<file path="src/rtl/mem_arbiter.sv">
// rtl/mem_arbiter.sv - boot/run/halt arbiter for one shared single-port memory
// Optional stall counters: define MEM_ARB_PERF_CNT_EN.
module mem_arbiter #(
   parameter int WIDTH      = 32,
   parameter int ADDR       = 16,
   parameter int STARVE_MAX = 4
) (
   input  logic             clk,
   input  logic             reset,
   output logic             core_hold,
   input  logic             fin,
   input  logic             ld_valid,
   input  logic [ADDR-1:0]  ld_addr,
   input  logic [WIDTH-1:0] ld_wdata,
   input  logic             ld_done,
   input  logic             if_req,
   input  logic [ADDR-1:0]  if_addr,
   output logic             if_gnt,
   output logic             if_rvalid,
   output logic [WIDTH-1:0] if_rdata,
   input  logic             d_req,
   input  logic [ADDR-1:0]  d_addr,
   input  logic [WIDTH-1:0] d_wdata,
   input  logic [3:0]       d_wr_en,
   output logic             d_gnt,
   output logic             d_rvalid,
   output logic [WIDTH-1:0] d_rdata,
   output logic             mem_en,
   output logic [ADDR-1:0]  mem_addr,
   output logic [WIDTH-1:0] mem_wdata,
   output logic [3:0]       mem_wr_en,
   input  logic [WIDTH-1:0] mem_rdata,
   output logic [31:0]      if_stall_cnt,
   output logic [31:0]      d_stall_cnt
);

   localparam logic [1:0] BOOT = 2'd0;
   localparam logic [1:0] RUN  = 2'd1;
   localparam logic [1:0] HALT = 2'd2;
   localparam logic [3:0] SMAX = 4'(STARVE_MAX);

   logic [1:0] state;
   logic [3:0] starve_cnt;
   logic       own_if;
   logic       own_d;
   logic       in_run;

   assign in_run    = (state == RUN);
   assign core_hold = !in_run;
   assign if_gnt    = in_run && if_req && (!d_req || (starve_cnt >= SMAX));
   assign d_gnt     = in_run && d_req && !if_gnt;

   always_comb begin
      mem_en    = 1'b0;
      mem_addr  = '0;
      mem_wdata = '0;
      mem_wr_en = 4'h0;
      if (state == BOOT && ld_valid) begin
         mem_en    = 1'b1;
         mem_addr  = ld_addr;
         mem_wdata = ld_wdata;
         mem_wr_en = 4'hF;
      end else if (if_gnt) begin
         mem_en    = 1'b1;
         mem_addr  = if_addr;
      end else if (d_gnt) begin
         mem_en    = 1'b1;
         mem_addr  = d_addr;
         mem_wdata = d_wdata;
         mem_wr_en = d_wr_en;
      end
   end

   always_ff @(posedge clk) begin
      if (reset) begin
         state <= BOOT;
      end else begin
         case (state)
            BOOT:    if (ld_done) state <= RUN;
            RUN:     if (fin) state <= HALT;
            default: state <= HALT;
         endcase
      end
   end

   always_ff @(posedge clk) begin
      if (reset || !in_run || !if_req || if_gnt) begin
         starve_cnt <= 4'd0;
      end else if (starve_cnt < SMAX) begin
         starve_cnt <= starve_cnt + 4'd1;
      end
   end

   // One-entry owner: the memory answers exactly one cycle after each read grant.
   always_ff @(posedge clk) begin
      own_if <= !reset && if_gnt;
      own_d  <= !reset && d_gnt && (d_wr_en == 4'h0);
   end

   assign if_rvalid = own_if && !reset;
   assign d_rvalid  = own_d && !reset;
   assign if_rdata  = mem_rdata;
   assign d_rdata   = mem_rdata;

`ifdef MEM_ARB_PERF_CNT_EN
   always_ff @(posedge clk) begin
      if (reset) begin
         if_stall_cnt <= 32'd0;
         d_stall_cnt  <= 32'd0;
      end else if (in_run) begin
         if (if_req && !if_gnt) if_stall_cnt <= if_stall_cnt + 32'd1;
         if (d_req && !d_gnt)   d_stall_cnt  <= d_stall_cnt + 32'd1;
      end
   end
`else
   assign if_stall_cnt = 32'd0;
   assign d_stall_cnt  = 32'd0;
`endif

endmodule

</file>
<file path="config.mk">
export PLATFORM = ihp-sg13g2
export DESIGN_NAME = mem_arbiter
export DESIGN_NICKNAME = d
export VERILOG_FILES = /design/src/rtl/mem_arbiter.sv
export SDC_FILE = /design/constraint.sdc
export NUM_CORES = 1
export LEC_CHECK = 0
export BUFFER_PORTS_ARGS = -buffer_cell sg13g2_buf_2
export CAP_MARGIN = 20
export CORE_UTILIZATION = 29
export DETAILED_ROUTE_END_ITERATION = 10
export PLACE_DENSITY = 0.83
export SLEW_MARGIN = 20
export SYNTH_ARGS = -nofsm -noshare
export SYNTH_HDL_FRONTEND = slang
export SYNTH_SLANG_ARGS = --single-unit
export TNS_END_PERCENT = 10
</file>
<file path="constraint.sdc">
create_clock -name clk -period 1.1 [get_ports clk]
set_input_delay 0.11 -clock clk [delete_from_list [all_inputs] [get_ports clk]]
set_output_delay 0.11 -clock clk [all_outputs]
set_load 0.005 [all_outputs]
</file>
==> impl_metrics.env, run 1 <==
export IMPL_status="finished, violations left"
export IMPL_failed_checks="negative setup slack"
export IMPL_crit_path_end_kind="output port"
export IMPL_drtPass1Iterations=4
export IMPL_die_x_um=134
export IMPL_cp_slowest_cell="and3_2"
export IMPL_period_needed_ns=1.18
export IMPL_crit_chain="o21ai_1, and3_2, buf_8, buf_16, a22oi_1, inv_1, buf_2"
export IMPL_synth_area_leaders="buf_1 34%, a22oi_1 18%, dfrbpq_1 14%"
export IMPL_syn_inst=295
export IMPL_path_buf_inv=4
export IMPL_start_kind="register"
export IMPL_syn_area_per_cell_um2=9.56
export IMPL_hold_violations=0
export IMPL_cpPeakStageDelay_ns=0.20
export IMPL_final_cell_mix="187 x buf_2, 65 x tielo, 48 x a22oi_1, 35 x inv_1, 32 x nand2_1"
export IMPL_core_mm2=0.00925
export IMPL_drv_fanout=0
export IMPL_worstPathRequired_ns=0.99
export IMPL_routedWlPerCell_um=27.5
export IMPL_worstReg2RegStart="starve_cnt[2]$_SDFFE_PP0N_"
export IMPL_synth_xor_area_share_pct=0.515
export IMPL_hold_start="d_wr_en[3]"
export IMPL_area_growth_pct=50.1
export IMPL_netlist_area_mm2=0.00282
export IMPL_dieArea_mm2=0.0179
export IMPL_placedCellCount=427
export IMPL_ioPinCount=341
export IMPL_taps=0
export IMPL_fin_skew_ns=0.00159
export IMPL_gp_congestion=0.616
export IMPL_routed_via_count=2060
export IMPL_n_antenna_cell=0
export IMPL_nNetsFinal=593
export IMPL_synth_top_area_share_pct=33.7
export IMPL_yosysWarnings=1
export IMPL_ant_nets=0
export IMPL_portBuffers=180
export IMPL_maxSlewHeadroom_pct=93.9
export IMPL_synth_compound_area_share_pct=21.8
export IMPL_grt_pass1_wl_mm=16.4
export IMPL_clkTransAtPathRegs_ns=0.04
export IMPL_rsz0062_at_grt="yes"
export IMPL_crit_fanout=8
export IMPL_drc_errors=0
export IMPL_overflow=0
export IMPL_rr_worst_depth=4
export IMPL_stdcell_count=436
export IMPL_synth_area_mux_share_pct=0
export IMPL_yosysSeqAreaShare_pct=13.9
export IMPL_cp_startpoint="starve_cnt[2]$_SDFFE_PP0N_"
export IMPL_root_buffer="buf_4"
export IMPL_drv_cap=0
export IMPL_path_class="register to output port"
export IMPL_final_common_cell="buf_2"
export IMPL_hold_depth=3
export IMPL_timing_final_crit_share_pct=107
export IMPL_grt_max_degree=9
export IMPL_fmax_mhz=848
export IMPL_ys_types=23
export IMPL_cts_tree="built"
export IMPL_tightest_slew_ns=0.152
export IMPL_antenna_found_initial=0
export IMPL_htreeDepth=1
export IMPL_drt_iter0_drc=105
export IMPL_cts_buffers=3
export IMPL_synth_simple_gate_area_share_pct=15.1
export IMPL_fin_ws_ns=-0.0789
export IMPL_rrSetupSlack_ns=0.24
export IMPL_grt_pass1_vias=2120
export IMPL_ir_drop_mv=2.77
export IMPL_grt_use_total_pct=8.30
export IMPL_finalSetupViolCount=51
export IMPL_path_delay_family="buffers and inverters"
export IMPL_p_per_area_mw_per_mm2=277
export IMPL_rr_endpoint="own_d$_DFF_P_"
export IMPL_whs_endpoint="own_d$_DFF_P_"
export IMPL_leakagePower_uw=0.343
export IMPL_clk_latency_ns=0.16
export IMPL_drt_total_wl_mm=12.0
export IMPL_place_hpwl_mm=10.6
export IMPL_maxSlewViolCount=0
export IMPL_cts_sinks=8
export IMPL_worst_ep_arrival_time_ns=1.07
export IMPL_vias_per_cell=4.72
export IMPL_drive_gt1_share_pct=47.5
export IMPL_synth_comb_area_leader="buffers and inverters"
export IMPL_clk_path_buf_depth=2
export IMPL_p_total_uw=1170
export IMPL_rows=25
export IMPL_yosysTopAreaCell="buf_1"
export IMPL_holdCritPathClass="input pin to register"
export IMPL_die_y_um=134
export IMPL_start_util_pct=30.5
export IMPL_ys_ff_latch=8
[area by class of cell]
type / instances / area [um2]
inverters: 35 / 191
tie cells: 73 / 530
clock buffers: 3 / 43.5
fillers: 587 / 5020
multi-input cells: 109 / 1070
flip-flops and latches: 8 / 396
repair buffers: 208 / 2000
[cells by family (layout without fill, tap and decap cells)]
group,count (synthesis),count (layout)
XOR/XNOR,1,1
other,2,73
AND/OR/NAND/NOR,52,52
buffers and inverters,176,246
AO/OA/AOI/OAI,56,56
flip-flops,8,8
[synth_stat cells]
master	n
dfrbpq_1	8
o21ai_1	2
and2_1	2
buf_1	131
nand2_1	34
nor2_1	2
a21o_1	4
and3_1	2
nand3b_1	1
nand2b_1	1
a21oi_2	1
or2_1	1
buf_4	2
a21oi_1	1
tielo	1
nor3_1	1
a22oi_1	48
nor4_1	4
buf_8	8
inv_1	35
xnor2_1	1
nor2b_1	4
tiehi	1
[per-stage QoR]
step / instance area [um2] / setup slack [ns] / hold WS, ns / TNS, ns / util (%)
2_1_floorplan: 3330 / 0.205 / 0.166 / 0 / -
3_3_place_gp: 4020 / 0.00475 / 0.220 / 0 / 43.5
3_5_place_dp: 4020 / -0.00160 / 0.220 / -0.00160 / 43.5
4_1_cts: 4190 / -0.0513 / 0.138 / -1.21 / 45.2
5_1_grt: 4230 / -0.156 / 0.147 / -6.22 / 45.7
6_report: 4230 / -0.0789 / 0.135 / -2.19 / 45.7
[sequential cells by signal, indices dropped and copies added, names as in the netlist]
name / flops
own_d: 1
own_if: 1
starve_cnt: 4
state: 2
[worst min-delay path: cells and delay by family]
kind | cells | cell delay, ns
and+or+nand+nor | 2 | 0.10
buffers and inverters | 1 | 0.06
[per-layer routing]
layer | GRT usage, % | wire length, um
Metal3 | 12.7 | 5090
Metal4 | 0.554 | 355
Metal5 | 0 | 0
Metal2 | 21.0 | 6530
[how the worst max path moves through the flow]
stage                                to  cells after the start  slack (ns)
after floorplan           mem_wdata[10]                      6        0.20
after global placement    mem_wdata[18]                      6       0.005
after detailed placement  mem_wdata[10]                      6      -0.002
after CTS                  mem_wdata[2]                      7       -0.05
after global routing      mem_wdata[19]                      7       -0.16
final                     mem_wdata[19]                      7       -0.08
[repair_timing]
item / 4_1_cts / 5_1_grt
pin swaps: 12 / 11
hold buffers: 0 / 0
setup endpoints to repair: 54 / 54
resized for setup: 15 / 9
hold endpoints to repair: 0 / 0
setup buffers: 6 / 0
[where the power goes]
part	switching, uW	internal, uW	total [uW]
Clock	64.2	99.6	164
Combinational	278	321	600
Sequential	4.92	404	409
Power figures use the tool's default switching activity.
==> inputs of run 2 (changes only) <==
--- a/config.mk
+++ b/config.mk
@@ -9,7 +9,7 @@
 export CAP_MARGIN = 20
 export CORE_UTILIZATION = 29
 export DETAILED_ROUTE_END_ITERATION = 10
-export PLACE_DENSITY = 0.83
+export PLACE_DENSITY_LB_ADDON = 0.3
 export SLEW_MARGIN = 20
 export SYNTH_ARGS = -nofsm -noshare
 export SYNTH_HDL_FRONTEND = slang
==> run 2 against run 1 <==
Against the previous run:
- the run still ends with negative setup slack unresolved
- sequential share of layout area is 0.17 points lower
- utilization is 0.84 points higher
- worst hold slack worse by 0.0064 ns
- setup slack better by 0.012 ns
- non-clock buffer count is 2 higher
- largest cell class unchanged
- register-to-register slack better by 0.04 ns
- die area stayed put
- sequential power hardly changed
- power is 0.56% higher
- critical path type unchanged
- clock-buffer cell count stayed put
- wire length is 1.7% lower
==> impl_metrics.env, run 2 (synthesized netlist as in run 1, its figures left out) <==
export IMPL_final_common_cell="buf_2"
export IMPL_routed_via_count=1991
export IMPL_die_y_um=134
export IMPL_root_buffer="buf_4"
export IMPL_grt_max_degree=9
export IMPL_maxSlewViolCount=0
export IMPL_drv_cap=0
export IMPL_overflow=0
export IMPL_grt_use_metal2_pct=20.5
export IMPL_gp_congestion=0.613
export IMPL_rsz0062_at_grt="yes"
export IMPL_place_hpwl_mm=10.7
export IMPL_grt_use_metal4_pct=0.633
export IMPL_failed_checks="negative setup slack"
export IMPL_fmax_mhz=857
export IMPL_dieArea_mm2=0.0179
export IMPL_drtPass1Iterations=4
export IMPL_finalSetupViolCount=44
export IMPL_path_class="register to output port"
export IMPL_cts_buffers=3
export IMPL_die_x_um=134
export IMPL_top_register="starve_cnt"
export IMPL_ir_drop_mv=2.98
export IMPL_vias_per_cell=4.55
export IMPL_grt_pass1_wl_mm=15.9
export IMPL_pwr_share_comb_pct=51.5
export IMPL_cts_tree="built"
export IMPL_start_kind="register"
export IMPL_fin_ws_ns=-0.0666
export IMPL_worstSetupEndpoint="mem_wdata[24]"
export IMPL_clk_latency_ns=0.16
export IMPL_grt_use_metal3_pct=12.8
export IMPL_rrSetupSlack_ns=0.28
export IMPL_routedWlPerCell_um=26.9
export IMPL_largest_reg_flops=4
export IMPL_drv_fanout=0
export IMPL_timing_final_crit_share_pct=106
export IMPL_intPower_uw=840
export IMPL_critPathMostFrequentCell="buf_8"
export IMPL_worstPathRequired_ns=0.99
export IMPL_p_total_uw=1180
export IMPL_hold_violations=0
export IMPL_nNetsFinal=595
export IMPL_holdCritPathClass="input pin to register"
export IMPL_tightest_slew_ns=0.131
export IMPL_htreeDepth=1
export IMPL_stdcell_count=438
export IMPL_final_cell_mix="187 x buf_2, 65 x tielo, 48 x a22oi_1, 35 x inv_1, 33 x nand2_1"
export IMPL_largestRegisters="starve_cnt x4, state x2"
export IMPL_placedCellCount=431
export IMPL_hold_start="d_wr_en[3]"
export IMPL_grt_use_total_pct=8.23
export IMPL_clkTransAtPathRegs_ns=0.04
export IMPL_cts_sinks=8
export IMPL_start_util_pct=30.5
export IMPL_rr_worst_depth=4
export IMPL_crit_fanout=8
export IMPL_taps=0
export IMPL_p_per_area_mw_per_mm2=274
export IMPL_clk_path_buf_depth=2
export IMPL_worst_ep_arrival_time_ns=1.06
export IMPL_core_mm2=0.00925
export IMPL_portBuffers=180
export IMPL_share_seq_of_total_power_pct=34.7
export IMPL_ioPinCount=341
export IMPL_grt_pass1_vias=2099
export IMPL_area_growth_pct=52.8
export IMPL_drt_total_wl_mm=11.8
export IMPL_drt_iter0_drc=114
export IMPL_crit_chain="nor2b_2, and3_2, buf_8, buf_8, a22oi_1, inv_1, buf_2"
export IMPL_maxSlewHeadroom_pct=94.8
export IMPL_worstReg2RegStart="state[1]$_SDFFE_PP0P_"
export IMPL_rows=25
export IMPL_n_antenna_cell=0
export IMPL_rr_endpoint="own_if$_DFF_P_"
export IMPL_p_switching_uw=339
export IMPL_swShare_pct=28.7
export IMPL_period_needed_ns=1.17
export IMPL_status="finished, violations left"
export IMPL_cpPeakStageDelay_ns=0.20
export IMPL_cp_startpoint="state[0]$_SDFFE_PP0P_"
export IMPL_ant_nets=0
export IMPL_crit_path_end_kind="output port"
export IMPL_p_clk_share_pct=13.7
export IMPL_drc_errors=0
export IMPL_leakagePower_uw=0.335
export IMPL_fin_skew_ns=0.00369
export IMPL_antenna_found_initial=0
export IMPL_grt_busiest_layer="Metal2"
export IMPL_cp_slowest_cell="dfrbpq_2"
export IMPL_drive_gt1_share_pct=47.7
## run 2: power groups by stage
stage          clock, uW  sequential, uW  combinational (uW)
2_1_floorplan          0             410                 328
3_3_place_gp           0             410                 554
3_5_place_dp           0             411                 560
4_1_cts              168             408                 582
5_1_grt              185             410                 668
6_report             162             410                 608
## run 2: area by class of cell
class	instances	area, um2
Clock buffer	3	43.5
Fill cell	609	4940
Inverter	35	191
Multi-Input combinational cell	109	1070
Sequential cell	8	396
Tie cell	73	530
Timing Repair Buffer	210	2080
## run 2: routing by layer
layer,routed length [um],part of all wire [%],vias to the layer above
Metal5,0,0,-
Metal4,263,2.2,0
Metal3,5050,43,50
Metal1,-,-,1048
Metal2,6450,55,893
## run 2: per-stage QoR
step	util (%)	worst slack (ns)	setup TNS (ns)	hold slack, ns	area [um2]
final	46.6	-0.0666	-1.49	0.129	4310
after global routing	46.6	-0.123	-4.73	0.128	4310
after CTS	45.6	-0.0637	-1.68	0.128	4220
after detailed placement	44.0	0.0112	0	0.220	4070
after global placement	44.0	0.0585	0	0.220	4070
after floorplan	-	0.205	0	0.166	3330
## run 2: timing repair
item	4_1_cts	5_1_grt
setup endpoints to repair	52	52
setup buffers	2	2
pin swaps	9	5
resized for setup	16	10
endpoints found under the hold margin	0	0
hold buffers	0	0
## run 2: worst min-delay path by stage
stage | end | depth (start not counted)
floorplan | state[1]$_SDFFE_PP0P_ | 1
finish | own_d$_DFF_P_ | 3
CTS | own_d$_DFF_P_ | 3
global route | own_d$_DFF_P_ | 3
global placement | d_rdata[22] | 0
detailed placement | d_rdata[22] | 0
## run 2: worst max-delay path, delay by kind of cell (launching register included)
family / cells / cell delay [ns]
AO/OA/AOI/OAI: 1 / 0.06
AND/OR/NAND/NOR: 2 / 0.29
buffers and inverters: 4 / 0.34
flip-flops: 1 / 0.20
==> inputs of run 3 (changes only) <==
--- a/config.mk
+++ b/config.mk
@@ -10,6 +10,7 @@
 export CORE_UTILIZATION = 29
 export DETAILED_ROUTE_END_ITERATION = 10
 export PLACE_DENSITY_LB_ADDON = 0.3
+export SETUP_SLACK_MARGIN = 0.2
 export SLEW_MARGIN = 20
 export SYNTH_ARGS = -nofsm -noshare
 export SYNTH_HDL_FRONTEND = slang
==> run 3 against run 2 <==
Against the previous run:
- the flow still finishes with violations (negative setup slack)
- clock-buffer cell count is the same
- power grew 0.32%
- setup slack is essentially flat
- via count shrank 0.40%
- combinational power is essentially flat
- sequential power is essentially flat
- final cell count is the same
- sequential share of layout area is essentially flat
- critical path type unchanged
- largest power group unchanged
- highest routed layer unchanged
==> impl_metrics.env, run 3 (synthesized netlist as in run 1, its figures left out) <==
export IMPL_hold_violations=0
export IMPL_intPower_uw=844
export IMPL_clk_latency_ns=0.16
export IMPL_fin_ws_ns=-0.0663
export IMPL_path_class="register to output port"
export IMPL_p_switching_uw=339
export IMPL_ant_nets=0
export IMPL_status="finished, violations left"
export IMPL_grt_pass1_vias=2107
export IMPL_p_total_uw=1180
export IMPL_leakagePower_uw=0.334
export IMPL_rows=25
export IMPL_timing_final_crit_share_pct=106
export IMPL_holdBufCountCts=0
export IMPL_antenna_found_initial=0
export IMPL_worst_ep_arrival_time_ns=1.06
export IMPL_maxSlewHeadroom_pct=94.8
export IMPL_drtPass1Iterations=4
export IMPL_largest_reg_flops=4
export IMPL_swShare_pct=28.6
export IMPL_die_y_um=134
export IMPL_crit_path_end_kind="output port"
export IMPL_final_common_cell="buf_2"
export IMPL_fin_skew_ns=0.00377
export IMPL_drc_errors=0
export IMPL_drive_gt1_share_pct=48.6
export IMPL_p_clk_share_pct=13.7
export IMPL_maxSlewViolCount=0
export IMPL_gp_congestion=0.613
export IMPL_tightest_slew_ns=0.131
export IMPL_dp_slack_ns=0.0112
export IMPL_root_buffer="buf_4"
export IMPL_die_x_um=134
export IMPL_taps=0
export IMPL_htreeDepth=1
export IMPL_nNetsFinal=595
export IMPL_cts_tree="built"
export IMPL_pwr_share_comb_pct=51.7
export IMPL_largestRegisters="starve_cnt x4, state x2"
export IMPL_final_cell_mix="191 x buf_2, 65 x tielo, 48 x a22oi_1, 35 x inv_1, 33 x nand2_1"
export IMPL_grt_pass1_wl_mm=15.9
export IMPL_grt_use_total_pct=8.23
export IMPL_drt_total_wl_mm=11.7
export IMPL_n_antenna_cell=0
export IMPL_stdcell_count=438
export IMPL_overflow=0
export IMPL_fmax_mhz=857
export IMPL_drv_cap=0
export IMPL_ioPinCount=341
export IMPL_vias_per_cell=4.53
export IMPL_cts_sinks=8
export IMPL_finalSetupViolCount=42
export IMPL_cts_buffers=3
export IMPL_portBuffers=180
export IMPL_dieArea_mm2=0.0179
export IMPL_failed_checks="negative setup slack"
export IMPL_p_per_area_mw_per_mm2=273
export IMPL_area_growth_pct=53.5
export IMPL_clk_path_buf_depth=2
export IMPL_worstPathRequired_ns=0.99
export IMPL_period_needed_ns=1.17
export IMPL_routedWlPerCell_um=26.8
export IMPL_core_mm2=0.00925
export IMPL_placedCellCount=431
export IMPL_start_kind="register"
export IMPL_routed_via_count=1983
export IMPL_rsz0062_at_grt="yes"
export IMPL_grt_max_degree=9
export IMPL_top_register="starve_cnt"
export IMPL_start_util_pct=30.5
export IMPL_crit_fanout=8
export IMPL_clkTransAtPathRegs_ns=0.04
export IMPL_share_seq_of_total_power_pct=34.6
export IMPL_place_hpwl_mm=10.7
export IMPL_drv_fanout=0
export IMPL_drt_iter0_drc=104
export IMPL_holdCritPathClass="input pin to register"
export IMPL_ir_drop_mv=2.98
## run 3: cell count changes in the layout (fill, tap and decap cells not counted)
cell | previous run | this run
buf_1 | 11 | 7
buf_16 | 1 | 2
buf_2 | 187 | 191
buf_4 | 3 | 4
buf_8 | 11 | 9
## run 3: timing repair
| item | 4_1_cts | 5_1_grt |
|---|---|---|
| setup buffers | 2 | 2 |
| gates resized for setup | 18 | 12 |
| setup endpoints to repair | 55 | 55 |
| pin swaps | 11 | 17 |
## run 3: cell type report
cell class                 count  area, um2
fill                         609       4920
tie                           73        530
inverter                      35        191
multi-input combinational    109       1070
sequential                     8        396
clock buffer                   3       43.5
timing repair buffer         210       2100
## run 3: path summary, 6_finish.rpt
kind / startpoint / end / slack, ns / cells past startpoint
worst max-delay path: state[0]$_SDFFE_PP0P_ / mem_wdata[24] / -0.07 / 7
worst min-delay path: d_wr_en[3] / own_d$_DFF_P_ / 0.13 / 3
worst max register to register: state[1]$_SDFFE_PP0P_ / own_if$_DFF_P_ / 0.30 / 4
worst min register to register: starve_cnt[0]$_SDFFE_PP0N_ / starve_cnt[0]$_SDFFE_PP0N_ / 0.29 / 1
## run 3: critical path, stage by stage (launching register included)
cell,delay [ns]
dfrbpq_2,0.21
nor2b_2,0.11
and3_2,0.18
buf_8,0.12
buf_8,0.08
a22oi_1,0.05
inv_1,0.06
buf_2,0.09
## run 3: power by group through the flow
stage / Combinational, uW / Sequential (uW) / Clock [uW]
6_report: 611 / 410 / 162
2_1_floorplan: 328 / 410 / 0
5_1_grt: 672 / 410 / 185
4_1_cts: 583 / 409 / 168
3_5_place_dp: 560 / 411 / 0
3_3_place_gp: 554 / 410 / 0
## run 3: layer usage
| metal | routed length (um) | vias to the layer above | global-route usage, % |
|---|---|---|---|
| Metal3 | 5030 | 50 | 12.8 |
| Metal1 | - | 1049 | - |
| Metal5 | 0 | - | 0 |
| Metal2 | 6450 | 884 | 20.5 |
| Metal4 | 259 | 0 | 0.633 |
## run 3: per-stage QoR
stage | hold slack [ns] | TNS, ns | instance area (um2) | utilization [%]
floorplan | 0.166 | 0 | 3330 | -
global placement | 0.220 | 0 | 4070 | 44.0
detailed placement | 0.220 | 0 | 4070 | 44.0
CTS | 0.128 | -1.54 | 4220 | 45.6
global route | 0.129 | -4.54 | 4330 | 46.8
finish | 0.130 | -1.51 | 4330 | 46.8
